--- src/rtl/advtim_brk_pkg.sv ---
// ----------------------------------------------------------------------------
// advtim_brk_pkg
// Shared constants for the advanced-timer break response block.
//   ST_IDLE/ST_RUN/ST_BREAK/ST_HOLD : 2-bit FSM state encoding (also the
//                                     readback value on state_o)
//   BRK_CNT_W                       : width of the optional break-event
//                                     counter (BRK_EVENT_CNT_EN builds only)
// ----------------------------------------------------------------------------
package advtim_brk_pkg;

   localparam logic [1:0] ST_IDLE  = 2'd0;
   localparam logic [1:0] ST_RUN   = 2'd1;
   localparam logic [1:0] ST_BREAK = 2'd2;
   localparam logic [1:0] ST_HOLD  = 2'd3;

   localparam int BRK_CNT_W = 8;

endpackage : advtim_brk_pkg

--- src/rtl/brk_output_force.sv ---
// ----------------------------------------------------------------------------
// brk_output_force
// Purely combinational per-channel pin selection. PWM passes through only
// while the FSM is in RUN and no fault is present; otherwise every channel
// is driven to its programmed idle level.
// Ports:
//   state_i  : current FSM state
//   fault_i  : fault indication (forces idle in the same cycle)
//   pwm_i    : main PWM from the generator        [W]
//   pwmn_i   : complementary PWM from the generator [W]
//   ois_i    : idle level for main outputs         [W]
//   oisn_i   : idle level for complementary outputs [W]
//   pwm_o    : main outputs to pins               [W]
//   pwmn_o   : complementary outputs to pins      [W]
// ----------------------------------------------------------------------------
module brk_output_force
   import advtim_brk_pkg::*;
#(
   parameter int W = 4
) (
   input  logic [1:0]   state_i,
   input  logic         fault_i,
   input  logic [W-1:0] pwm_i,
   input  logic [W-1:0] pwmn_i,
   input  logic [W-1:0] ois_i,
   input  logic [W-1:0] oisn_i,
   output logic [W-1:0] pwm_o,
   output logic [W-1:0] pwmn_o
);

   logic pass;

   // The fault term bypasses the state register so pins go idle with zero
   // latency, before the FSM has even seen the fault.
   assign pass   = (state_i == ST_RUN) && !fault_i;
   assign pwm_o  = pass ? pwm_i  : ois_i;
   assign pwmn_o = pass ? pwmn_i : oisn_i;

endmodule : brk_output_force

--- src/rtl/break_response_ctrl.sv ---
// ----------------------------------------------------------------------------
// break_response_ctrl
// Main-output-enable (MOE) sequencer with break handling. Owns the MOE FSM
// (IDLE/RUN/BREAK/HOLD), software set/clear, automatic re-arm on update event
// (AOE), the sticky break flag and the break interrupt pulse.
// Optional feature macro: BRK_EVENT_CNT_EN adds brk_cnt, a saturating count
// of break entries cleared by r_bif_clr.
// Ports:
//   pe_gen_clk, pe_gen_rst : clock, synchronous active-high reset
//   fault_detected         : registered fault from fault detection
//   update_event           : 1-cycle counter update pulse
//   r_moe_set / r_moe_clr  : 1-cycle software MOE writes
//   r_aoe                  : enable automatic re-arm on update_event
//   r_bif_clr              : 1-cycle break flag clear
//   r_ois / r_oisn         : idle levels [NCH]
//   pwm_in / pwmn_in       : PWM from generator [NCH]
//   pwm_out / pwmn_out     : to pins [NCH]
//   moe, bif, int_status_brk, state_o : status
//   brk_cnt                : break entry count (BRK_EVENT_CNT_EN only)
// ----------------------------------------------------------------------------
module break_response_ctrl
   import advtim_brk_pkg::*;
#(
   parameter int NCH = 4
) (
   input  logic                 pe_gen_clk,
   input  logic                 pe_gen_rst,
   input  logic                 fault_detected,
   input  logic                 update_event,
   input  logic                 r_moe_set,
   input  logic                 r_moe_clr,
   input  logic                 r_aoe,
   input  logic                 r_bif_clr,
   input  logic [NCH-1:0]       r_ois,
   input  logic [NCH-1:0]       r_oisn,
   input  logic [NCH-1:0]       pwm_in,
   input  logic [NCH-1:0]       pwmn_in,
   output logic [NCH-1:0]       pwm_out,
   output logic [NCH-1:0]       pwmn_out,
   output logic                 moe,
   output logic                 bif,
   output logic                 int_status_brk,
`ifdef BRK_EVENT_CNT_EN
   output logic [BRK_CNT_W-1:0] brk_cnt,
`endif
   output logic [1:0]           state_o
);

   logic [1:0] state_q, state_d;
   logic       bif_q, bif_d;
   logic       int_q;
   logic       brk_entry;

   // A break is entered only from states where the outputs were (or are
   // about to be) live; BREAK itself just waits for the fault to clear.
   assign brk_entry = fault_detected && ((state_q == ST_RUN) || (state_q == ST_HOLD));

   // NOTE: every combinational output gets a default before the case so no
   // path leaves it unassigned, which would infer a latch.
   always_comb begin
      state_d = state_q;
      case (state_q)
         ST_IDLE:  if (r_moe_set && !fault_detected) state_d = ST_RUN;
         ST_RUN: begin
            if (fault_detected)  state_d = ST_BREAK;
            else if (r_moe_clr)  state_d = ST_IDLE;
         end
         ST_BREAK: if (!fault_detected) state_d = ST_HOLD;
         ST_HOLD: begin
            if (fault_detected)                          state_d = ST_BREAK;
            else if (r_moe_clr)                          state_d = ST_IDLE;
            else if (r_moe_set || (update_event && r_aoe)) state_d = ST_RUN;
         end
         default:  state_d = ST_IDLE;
      endcase
   end

   // Break entry wins over a same-cycle software clear.
   assign bif_d = brk_entry ? 1'b1 : (r_bif_clr ? 1'b0 : bif_q);

   // NOTE: state is updated with non-blocking assignments so every register
   // samples pre-edge values regardless of statement order.
   always_ff @(posedge pe_gen_clk) begin
      if (pe_gen_rst) begin
         state_q <= ST_IDLE;
         bif_q   <= 1'b0;
         int_q   <= 1'b0;
      end else begin
         state_q <= state_d;
         bif_q   <= bif_d;
         int_q   <= brk_entry;
      end
   end

`ifdef BRK_EVENT_CNT_EN
   logic [BRK_CNT_W-1:0] brk_cnt_q;

   // Increment (or hold at saturation) takes precedence over the clear.
   always_ff @(posedge pe_gen_clk) begin
      if (pe_gen_rst) begin
         brk_cnt_q <= '0;
      end else if (brk_entry) begin
         if (brk_cnt_q != '1) brk_cnt_q <= brk_cnt_q + BRK_CNT_W'(1);
      end else if (r_bif_clr) begin
         brk_cnt_q <= '0;
      end
   end

   assign brk_cnt = brk_cnt_q;
`endif

   brk_output_force #(
      .W(NCH)
   ) u_force (
      .state_i (state_q),
      .fault_i (fault_detected),
      .pwm_i   (pwm_in),
      .pwmn_i  (pwmn_in),
      .ois_i   (r_ois),
      .oisn_i  (r_oisn),
      .pwm_o   (pwm_out),
      .pwmn_o  (pwmn_out)
   );

   assign moe            = (state_q == ST_RUN);
   assign bif            = bif_q;
   assign int_status_brk = int_q;
   assign state_o        = state_q;

endmodule : break_response_ctrl
--- config.mk ---
export PLATFORM = asap7
export DESIGN_NAME = break_response_ctrl
export DESIGN_NICKNAME = d
export VERILOG_FILES = /design/src/rtl/advtim_brk_pkg.sv /design/src/rtl/brk_output_force.sv /design/src/rtl/break_response_ctrl.sv
export SDC_FILE = /design/constraint.sdc
export NUM_CORES = 1
export LEC_CHECK = 0
export ABC_AREA = 1
export BUFFER_PORTS_ARGS = -buffer_cell BUFx2_ASAP7_75t_R
export CORE_MARGIN = 0.75
export CORE_UTILIZATION = 30
export CORNER = BC
export DETAILED_ROUTE_END_ITERATION = 8
export MAX_ROUTING_LAYER = M5
export PLACE_DENSITY_LB_ADDON = 0.2
export SLEW_MARGIN = 20
export SYNTH_ARGS = -nofsm -noshare
export SYNTH_HDL_FRONTEND = slang
export SYNTH_SLANG_ARGS = --single-unit
--- constraint.sdc ---
# times in ps, capacitances in fF
create_clock -name pe_gen_clk -period 310 [get_ports pe_gen_clk]
set_input_delay 31 -clock pe_gen_clk [delete_from_list [all_inputs] [get_ports pe_gen_clk]]
set_output_delay 31 -clock pe_gen_clk [all_outputs]
set_load 2 [all_outputs]
==> impl_metrics.py, run 1 <==
metrics = {
    "status": {
        "outcome": "completed",
    },
    "setup_path": {
        "startpoint_type": "register",
        "end_kind": "output pin",
        "critPathMaxFanout": 16,
        "crit_type": "register to output pin",
        "critical_path_arrival_ps": 210,
        "cp.required_ps": 279,
    },
    "place": {
        "numPortBuffers": 36,
        "dp_cells": 116,
        "place_congestion": 0.511,
        "dp_hpwl_um": 104,
    },
    "route": {
        "final_antenna_net_count": 0,
        "num_vias": 517,
        "drtIter0Drc": 3,
        "first_pass_iters": 2,
        "routed_via_density": 4.34,
        "drc_errors": 0,
        "wirelength_um": 112,
        "wl_per_cell_um": 0.941,
    },
    "yosys": {
        "ys_seq_area_share_pct": 21.1,
        "synth_area_um2": 5.54,
        "synthTopCellsByArea": "DFFHQNx1 (21%), OAI21x1 (21%), NAND2x1 (14%)",
        "syn_nets": 76,
        "synth_top_area_share_pct": 21.1,
        "yosys_warnings": 1,
        "ys_types": 14,
        "syn-instance-count": 52,
        "ys_ff_latch": 4,
        "syn_avg_cell_area_um2": 0.107,
        "synth_largest_area_cell": "DFFHQNx1",
    },
    "timing": {
        "period_share_pct": 77.6,
        "fmax_ghz": 4.16,
        "fin_skew_ps": 0.541,
        "min_period_ps": 241,
        "worst_slew_pin_slew_ps": 134,
        "maxSlewHeadroom_pct": 58.2,
        "rsz0062_at_grt": "no",
        "slew_violations": 0,
        "finalSetupViolations": 0,
        "hold_viol": 0,
        "tns_ps": 0,
    },
    "finish": {
        "drive_above_1_share_pct": 47.2,
        "area_growth_pct": 59.7,
        "nets": 115,
        "stdcell_count": 119,
        "antenna_cells": 0,
    },
    "cts": {
        "cts_resized": 0,
        "cts_sinks": 4,
        "path_clk_slew_ps": 7,
        "htree_levels": 1,
        "cts_root_buffer": "BUFx2",
        "clk_latency_ps": 25,
        "cts_setup_buffers": 0,
        "cts_hold_buffers": 0,
        "cts_buffers": 3,
        "clockBufferDepth": 2,
        "tritoncts": "built",
    },
    "die": {
        "num_rows": 15,
        "die_area_um2": 33.6,
        "die_width_um": 5.80,
        "coreArea_um2": 17.3,
        "start_util_pct": 32.1,
        "die_y_um": 5.80,
        "ioPinCount": 37,
    },
    "global_routing": {
        "use_m3_pct": 8.53,
        "grt_start_max_net_pins": 17,
        "grt_pass1_wl_um": 202,
        "grt_use_total_pct": 6.02,
        "grtUsagem4_pct": 3.27,
        "grt_pass1_vias": 573,
        "overflow": 0,
        "grt_use_m2_pct": 8.32,
        "top_usage_layer": "M3",
    },
    "hold_path": {
        "hold_path.class": "input port to register",
    },
    "power": {
        "p_leak_nw": 4.87,
        "powerDensity_nw_per_um2": 7520,
        "ir_worst_vdd_uv": 2200,
    },
    "run": {
        "drv_cap": 0,
    },
}
layout by cell type (no fill, tap or decap), drive strengths merged:
cell type,instances
DFFHQN,4
NOR2,4
BUF,39
OAI21,10
AO21,1
NOR3,1
AND3,1
OR3,1
NAND2,11
INV,15
AOI21,2
path summary, 6_finish.rpt:
path	end	slack, ps	cells past startpoint	startpoint
worst max-delay path	pwm_out[2]	69	5	state_o[0]
worst min-delay path	state_o[0]	13	2	pe_gen_rst
worst max register to register	bif	189	4	state_o[0]
worst min register to register	bif	50	2	bif
logic make-up (layout without fill, tap and decap cells):
logic type	after synthesis	after routing	share of synthesized area, %
flops	4	4	21.1
compound gates	13	13	26.8
simple gates	18	18	31.8
buf+inv	17	54	20.3
state kept, by name, summed over array words and instances (netlist names):
register        cells
state_o             2
bif                 1
int_status_brk      1
through the flow:
step                instance area (um2)  hold slack, ps  util (%)  power, mW  worst slack (ps)
detailed placement                 8.63            39.0      50.0     0.0468              96.4
floorplan                          5.54            25.7         -     0.0350               147
finish                             8.85            12.5      51.2     0.0666              69.4
global placement                   8.63            38.8      50.0     0.0466              98.7
CTS                                8.85            12.1      51.2     0.0670              69.0
global route                       8.85            12.3      51.2     0.0693              60.6
layout make-up:
type                            count  area (um2)
Fill cell                          94        8.43
Multi-Input combinational cell     31        3.25
Timing Repair Buffer               36        2.62
Sequential cell                     4        1.17
Tap cell                           30       0.875
Inverter                           15       0.714
Clock buffer                        3       0.219
Yosys cell counts:
cell type and instances:
AOI21x1 2, NOR3x1 1, OR3x1 1, NOR2x1 4, BUFx12f 1, NAND2x1 9, DFFHQNx1 4, INVx5 1
INVx1 14, BUFx6f 1, OAI21x1 10, NAND2x2 2, AND3x1 1, AO21x1 1
routing by layer:
metal / up-vias / routed length [um]
M7: - / 0
M3: 43 / 50
M2: 225 / 37
M4: 20 / 14
M1: 229 / -
M5: 0 / 10
M6: 0 / 0
critical path, stage by stage, from the launching register on:
cell	delay (ps)
DFFHQNx1	57
INVx5	8
AND3x1	57
NAND2x1	27
OAI21x1	11
BUFx2	20
where the power goes:
group          switching, mW  internal (mW)
combinational         0.0122         0.0122
sequential           0.00103         0.0208
clock                0.00760         0.0127
total                 0.0208         0.0457
No activity file was read; power rests on OpenSTA's default activity.
==> run 2, diff against run 1 <==
Settings changed: ABC_AREA 1 to 0, CORE_AREA set to 0.8 0.8 4.9 5.1, CORE_MARGIN 0.75 to not set, CORE_UTILIZATION 30 to not set, DIE_AREA set to 0 0 5.7 5.9.
Clock period 310 ps to 220 ps, I/O delays scaled along.
==> impl_metrics.py, run 2 <==
metrics = {
    "power": {
        "pwr-share-comb_pct": 35.3,
        "power.internal_uw": 66.3,
        "clock_power_share_pct": 31.2,
        "p_seq_share_pct": 33.4,
        "ir_worst_vdd_uv": 2810,
        "powerDensity_nw_per_um2": 11300,
        "p_sw_uw": 25.6,
        "p_leak_nw": 4.64,
        "netSwitchingFraction_pct": 27.9,
    },
    "yosys": {
        "ys_types": 18,
        "syn_avg_cell_area_um2": 0.116,
        "async_flop_share_pct": 0,
        "synth_largest_area_cell": "DFFHQNx1",
        "synth_top_area_share_pct": 25.2,
        "synth_common_cells": "AO21x2 (8), AND4x1 (5), AND4x2 (4), DFFHQNx1 (4), INVx1 (4)",
        "ys_seq_area_share_pct": 25.2,
        "synth-main-ff-cell": "DFFHQNx1",
        "ys_ff_latch": 4,
        "syn-instance-count": 40,
        "synthTopCellsByArea": "DFFHQNx1 (25%), AO21x2 (18%), AND4x1 (11%)",
        "synth_most_common_cell": "AO21x2",
        "syn_nets": 64,
        "synth_area_um2": 4.64,
        "yosys_warnings": 1,
    },
    "cts": {
        "htree_levels": 1,
        "cts_buffers": 3,
        "cts_hold_buffers": 0,
        "cts_root_buffer": "BUFx2",
        "cts_setup_buffers": 0,
        "cts_resized": 0,
        "clk_latency_ps": 25,
        "path_clk_slew_ps": 7,
        "clockBufferDepth": 2,
        "cts_sinks": 4,
        "tritoncts": "built",
    },
    "place": {
        "numPortBuffers": 36,
        "post_dp_cell_area_um2": 7.90,
        "dp_hpwl_um": 102,
        "place_congestion": 0.518,
    },
    "finish": {
        "drive_above_1_share_pct": 75.3,
        "area_growth_pct": 75.2,
        "nets": 103,
        "final_cell_mix": "BUFx2 (39), AO21x2 (8), AND4x1 (5)",
        "final_common_cell": "BUFx2",
        "design_area_um2": 8.12,
        "largest_reg_flops": 2,
        "antenna_cells": 0,
    },
    "setup_path": {
        "rr_endpoint": "state_o[0]",
        "rr_startpoint": "state_o[1]",
        "end_kind": "output pin",
        "worst_path_largest_cell_delay_ps": 64,
        "critical_path_arrival_ps": 170,
        "startpoint_type": "register",
        "cp.required_ps": 198,
        "critPathLaunch": "state_o[1]",
        "critPathMaxFanout": 10,
        "crit_type": "register to output pin",
        "worstRegToRegCells": 3,
        "slowest_stage": "DFFHQNx1",
        "path_cells": "INVx6 -> OR3x2 -> AO21x2 -> BUFx2",
        "rrSetupSlack_ps": 101,
    },
    "route": {
        "routed_via_density": 4.90,
        "final_antenna_net_count": 0,
        "first_pass_iters": 1,
        "wl_per_cell_um": 1.11,
        "m3RoutedLength_um": 47,
        "m4_length_um": 10,
        "wirelength_um": 119,
        "drc_errors": 0,
        "drtIter0Drc": 0,
        "wl_m2_um": 48,
        "num_vias": 524,
    },
    "timing": {
        "fmax_ghz": 5.20,
        "min_period_ps": 192,
        "period_share_pct": 87.3,
        "slew_violations": 0,
        "tns_ps": 0,
        "maxSlewHeadroom_pct": 77.8,
        "rsz0062_at_grt": "no",
        "holdWs_ps": 12.2,
        "worst_slew_pin_slew_ps": 71.0,
        "fin_skew_ps": 0.718,
        "hold_viol": 0,
        "finalSetupViolations": 0,
    },
    "global_routing": {
        "grt_pass1_wl_um": 205,
        "top_usage_layer": "M2",
        "grt_pass1_vias": 564,
        "grt_start_max_net_pins": 15,
        "overflow": 0,
        "grt_use_m2_pct": 9.78,
        "grtUsagem4_pct": 1.48,
        "use_m3_pct": 7.79,
        "grt_use_total_pct": 6.20,
    },
    "hold_path": {
        "hold_path.class": "input port to register",
        "hold_path_depth": 2,
        "min_to": "int_status_brk",
        "min_from": "fault_detected",
    },
    "die": {
        "ioPinCount": 37,
        "start_util_pct": 28.3,
        "die_y_um": 5.90,
        "die_area_um2": 33.6,
        "die_width_um": 5.70,
        "coreArea_um2": 16.4,
        "num_rows": 15,
    },
    "status": {
        "outcome": "completed",
    },
    "run": {
        "drv_cap": 0,
    },
}
## run 2: cell types whose count changed in the layout (fill, tap and decap cells not counted), moves of 2 or more
| cell | delta |
|---|---|
| INVx1 | -10 |
| OAI21x1 | -10 |
| AO21x2 | +8 |
| NAND2x1 | -8 |
| AND4x1 | +5 |
| AND4x2 | +4 |
| NOR2x1 | -3 |
| AND2x2 | +2 |
| AOI21x1 | -2 |
| NAND2x2 | -2 |
| OA21x2 | +2 |
## run 2: power groups by stage
stage | registers, mW | logic (mW) | clock network [mW]
final | 0.0308 | 0.0325 | 0.0287
after global routing | 0.0308 | 0.0341 | 0.0310
after CTS | 0.0307 | 0.0327 | 0.0293
after detailed placement | 0.0313 | 0.0327 | 0
after global placement | 0.0312 | 0.0327 | 0
after floorplan | 0.0303 | 0.0179 | 0
## run 2: worst max path at each step
stage,endpoint,slack (ps),depth (start not counted)
global route,pwmn_out[1],22,4
detailed placement,pwm_out[2],56,4
CTS,pwm_out[2],28,4
finish,pwmn_out[1],28,4
floorplan,pwm_out[1],86,4
global placement,pwm_out[3],57,4
## run 2: kinds of logic (layout without fill, tap and decap cells)
logic type | after synthesis | after routing | synth area share, %
compound gates | 12 | 12 | 27.7
buf+inv | 8 | 45 | 12.6
flops | 4 | 4 | 25.2
simple gates | 16 | 16 | 34.6
## run 2: routing by layer
layer	up-vias	share of wire, %
M7	-	0
M6	0	0
M5	0	12
M4	26	8.4
M3	42	39
M2	236	40
M1	220	-
## run 2: final cells by class
cell class | count | area, um2
Fill cell | 102 | 8.28
Multi-Input combinational cell | 28 | 2.89
Timing Repair Buffer | 36 | 2.62
Sequential cell | 4 | 1.17
Tap cell | 30 | 0.875
Inverter | 6 | 0.350
Clock buffer | 3 | 0.219
## run 2: worst max-delay path: cells and delay by family (launching register included)
| family | cells | cell delay, ps |
|---|---|---|
| DFF | 1 | 64 |
| AOI/OAI and AO/OA | 1 | 20 |
| buffers and inverters | 2 | 24 |
| and+or+nand+nor | 1 | 34 |
## run 2: per-stage QoR
step / worst slack [ps] / total power, mW / cells / util, %
floorplan: 85.5 / 0.0482 / 40 / -
global placement: 56.6 / 0.0639 / 104 / 48.2
detailed placement: 56.1 / 0.0639 / 104 / 48.2
CTS: 28.1 / 0.0928 / 107 / 49.5
global route: 21.7 / 0.0960 / 107 / 49.5
finish: 27.8 / 0.0920 / 107 / 49.5
==> run 3, diff against run 2 <==
Settings changed: CAP_MARGIN set to 10, GPL_ROUTABILITY_DRIVEN set to 0, PLACE_DENSITY_LB_ADDON 0.2 to 0.1.
==> impl_metrics.py, run 3 (same netlist as run 2, synthesis figures left out) <==
metrics = {
    "status": {
        "outcome": "completed",
    },
    "cts": {
        "cts_buffers": 3,
        "clockBufferDepth": 2,
        "cts_root_buffer": "BUFx2",
        "clk_latency_ps": 25,
        "cts_resized": 0,
        "htree_levels": 1,
        "path_clk_slew_ps": 7,
        "cts_sinks": 4,
        "tritoncts": "built",
        "cts_setup_buffers": 0,
        "cts_hold_buffers": 0,
    },
    "route": {
        "first_pass_iters": 1,
        "drtIter0Drc": 0,
        "num_vias": 503,
        "wirelength_um": 120,
        "final_antenna_net_count": 0,
        "routed_via_density": 4.70,
        "drc_errors": 0,
        "wl_per_cell_um": 1.12,
    },
    "power": {
        "power.internal_uw": 66.3,
        "p_seq_share_pct": 33.5,
        "pwr-share-comb_pct": 35.4,
        "p_sw_uw": 25.4,
        "netSwitchingFraction_pct": 27.7,
        "p_leak_nw": 4.64,
        "clock_power_share_pct": 31.1,
        "powerDensity_nw_per_um2": 11300,
        "ir_worst_vdd_uv": 2430,
    },
    "setup_path": {
        "worst_path_largest_cell_delay_ps": 64,
        "path_cells": "INVx6 -> OR3x2 -> AO21x2 -> BUFx2",
        "crit_type": "register to output pin",
        "critPathTopFamily": "flip-flops",
        "critical_path_arrival_ps": 170,
        "end_kind": "output pin",
        "cp.buffers_inverters": 2,
        "cp.required_ps": 198,
        "slowest_stage": "DFFHQNx1",
        "critPathMaxFanout": 10,
        "startpoint_type": "register",
    },
    "timing": {
        "fin_skew_ps": 0.628,
        "worst_slew_pin_slew_ps": 69.8,
        "slew_violations": 0,
        "tns_ps": 0,
        "period_share_pct": 87.2,
        "rsz0062_at_grt": "no",
        "finalSetupViolations": 0,
        "hold_viol": 0,
        "fmax_ghz": 5.21,
        "min_period_ps": 192,
        "maxSlewHeadroom_pct": 78.2,
    },
    "global_routing": {
        "grt_pass1_wl_um": 201,
        "grt_start_max_net_pins": 15,
        "overflow": 0,
        "grt_pass1_vias": 527,
        "grtUsagem4_pct": 1.23,
        "grt_use_m2_pct": 10.1,
        "top_usage_layer": "M2",
        "use_m3_pct": 7.00,
        "grt_use_total_pct": 6.26,
    },
    "finish": {
        "area_growth_pct": 75.2,
        "drive_above_1_share_pct": 75.3,
        "largest_reg_flops": 2,
        "final_cell_mix": "BUFx2 (39), AO21x2 (8), AND4x1 (5)",
        "multi_input_area_um2": 2.89,
        "nets": 103,
        "seqCellArea_um2": 1.17,
        "final_common_cell": "BUFx2",
        "final_util_pct": 49.5,
        "antenna_cells": 0,
        "fillers": 109,
    },
    "die": {
        "ioPinCount": 37,
        "start_util_pct": 28.3,
        "die_width_um": 5.70,
        "die_y_um": 5.90,
        "num_rows": 15,
        "die_area_um2": 33.6,
        "coreArea_um2": 16.4,
    },
    "place": {
        "dp_hpwl_um": 103,
        "numPortBuffers": 36,
    },
    "hold_path": {
        "hold_path.class": "input port to register",
    },
    "run": {
        "drv_cap": 0,
    },
}
[run 3: power groups by stage]
stage | sequential, mW | combinational [mW] | clock, mW
6_report | 0.0307 | 0.0325 | 0.0285
5_1_grt | 0.0308 | 0.0342 | 0.0313
4_1_cts | 0.0307 | 0.0328 | 0.0291
3_5_place_dp | 0.0313 | 0.0328 | 0
3_3_place_gp | 0.0313 | 0.0328 | 0
2_1_floorplan | 0.0303 | 0.0179 | 0
[run 3: metal layers]
layer	routed length, um	share of wire [%]	vias up
M1	-	-	220
M2	51	43	216
M3	45	38	46
M4	8	6.7	21
M5	16	13	0
M6	0	0	0
M7	0	0	-
[run 3: stage by stage]
stage,std cells,power [mW],worst slack [ps],instance area [um2],hold WS [ps]
after global routing,107,0.0963,22.4,8.12,12.8
after detailed placement,104,0.0640,55.8,7.90,39.7
final,107,0.0917,28.1,8.12,12.7
after global placement,104,0.0640,56.2,7.90,39.4
after floorplan,40,0.0482,85.5,4.64,23.0
after CTS,107,0.0927,28.1,8.12,12.7
[run 3: worst register-to-register path, stage delays in order (launching register included)]
cell and delay (ps):
DFFHQNx1 61, INVx6 14, OR3x1 12, AND4x1 22
[run 3: final cells by class]
cell class              count  area share (%)
multi-input cells          28            35.5
repair buffers             36            32.3
flip-flops and latches      4            14.4
well taps                  30            10.8
inverters                   6            4.31
clock buffers               3            2.69
[run 3: worst paths after layout]
path,startpoint,endpoint,slack [ps],depth (start not counted)
worst max register to register,state_o[1],state_o[0],101,3
worst max-delay path,state_o[1],pwm_out[1],28,4
worst min-delay path,fault_detected,int_status_brk,13,2
worst min register to register,bif,bif,49,2
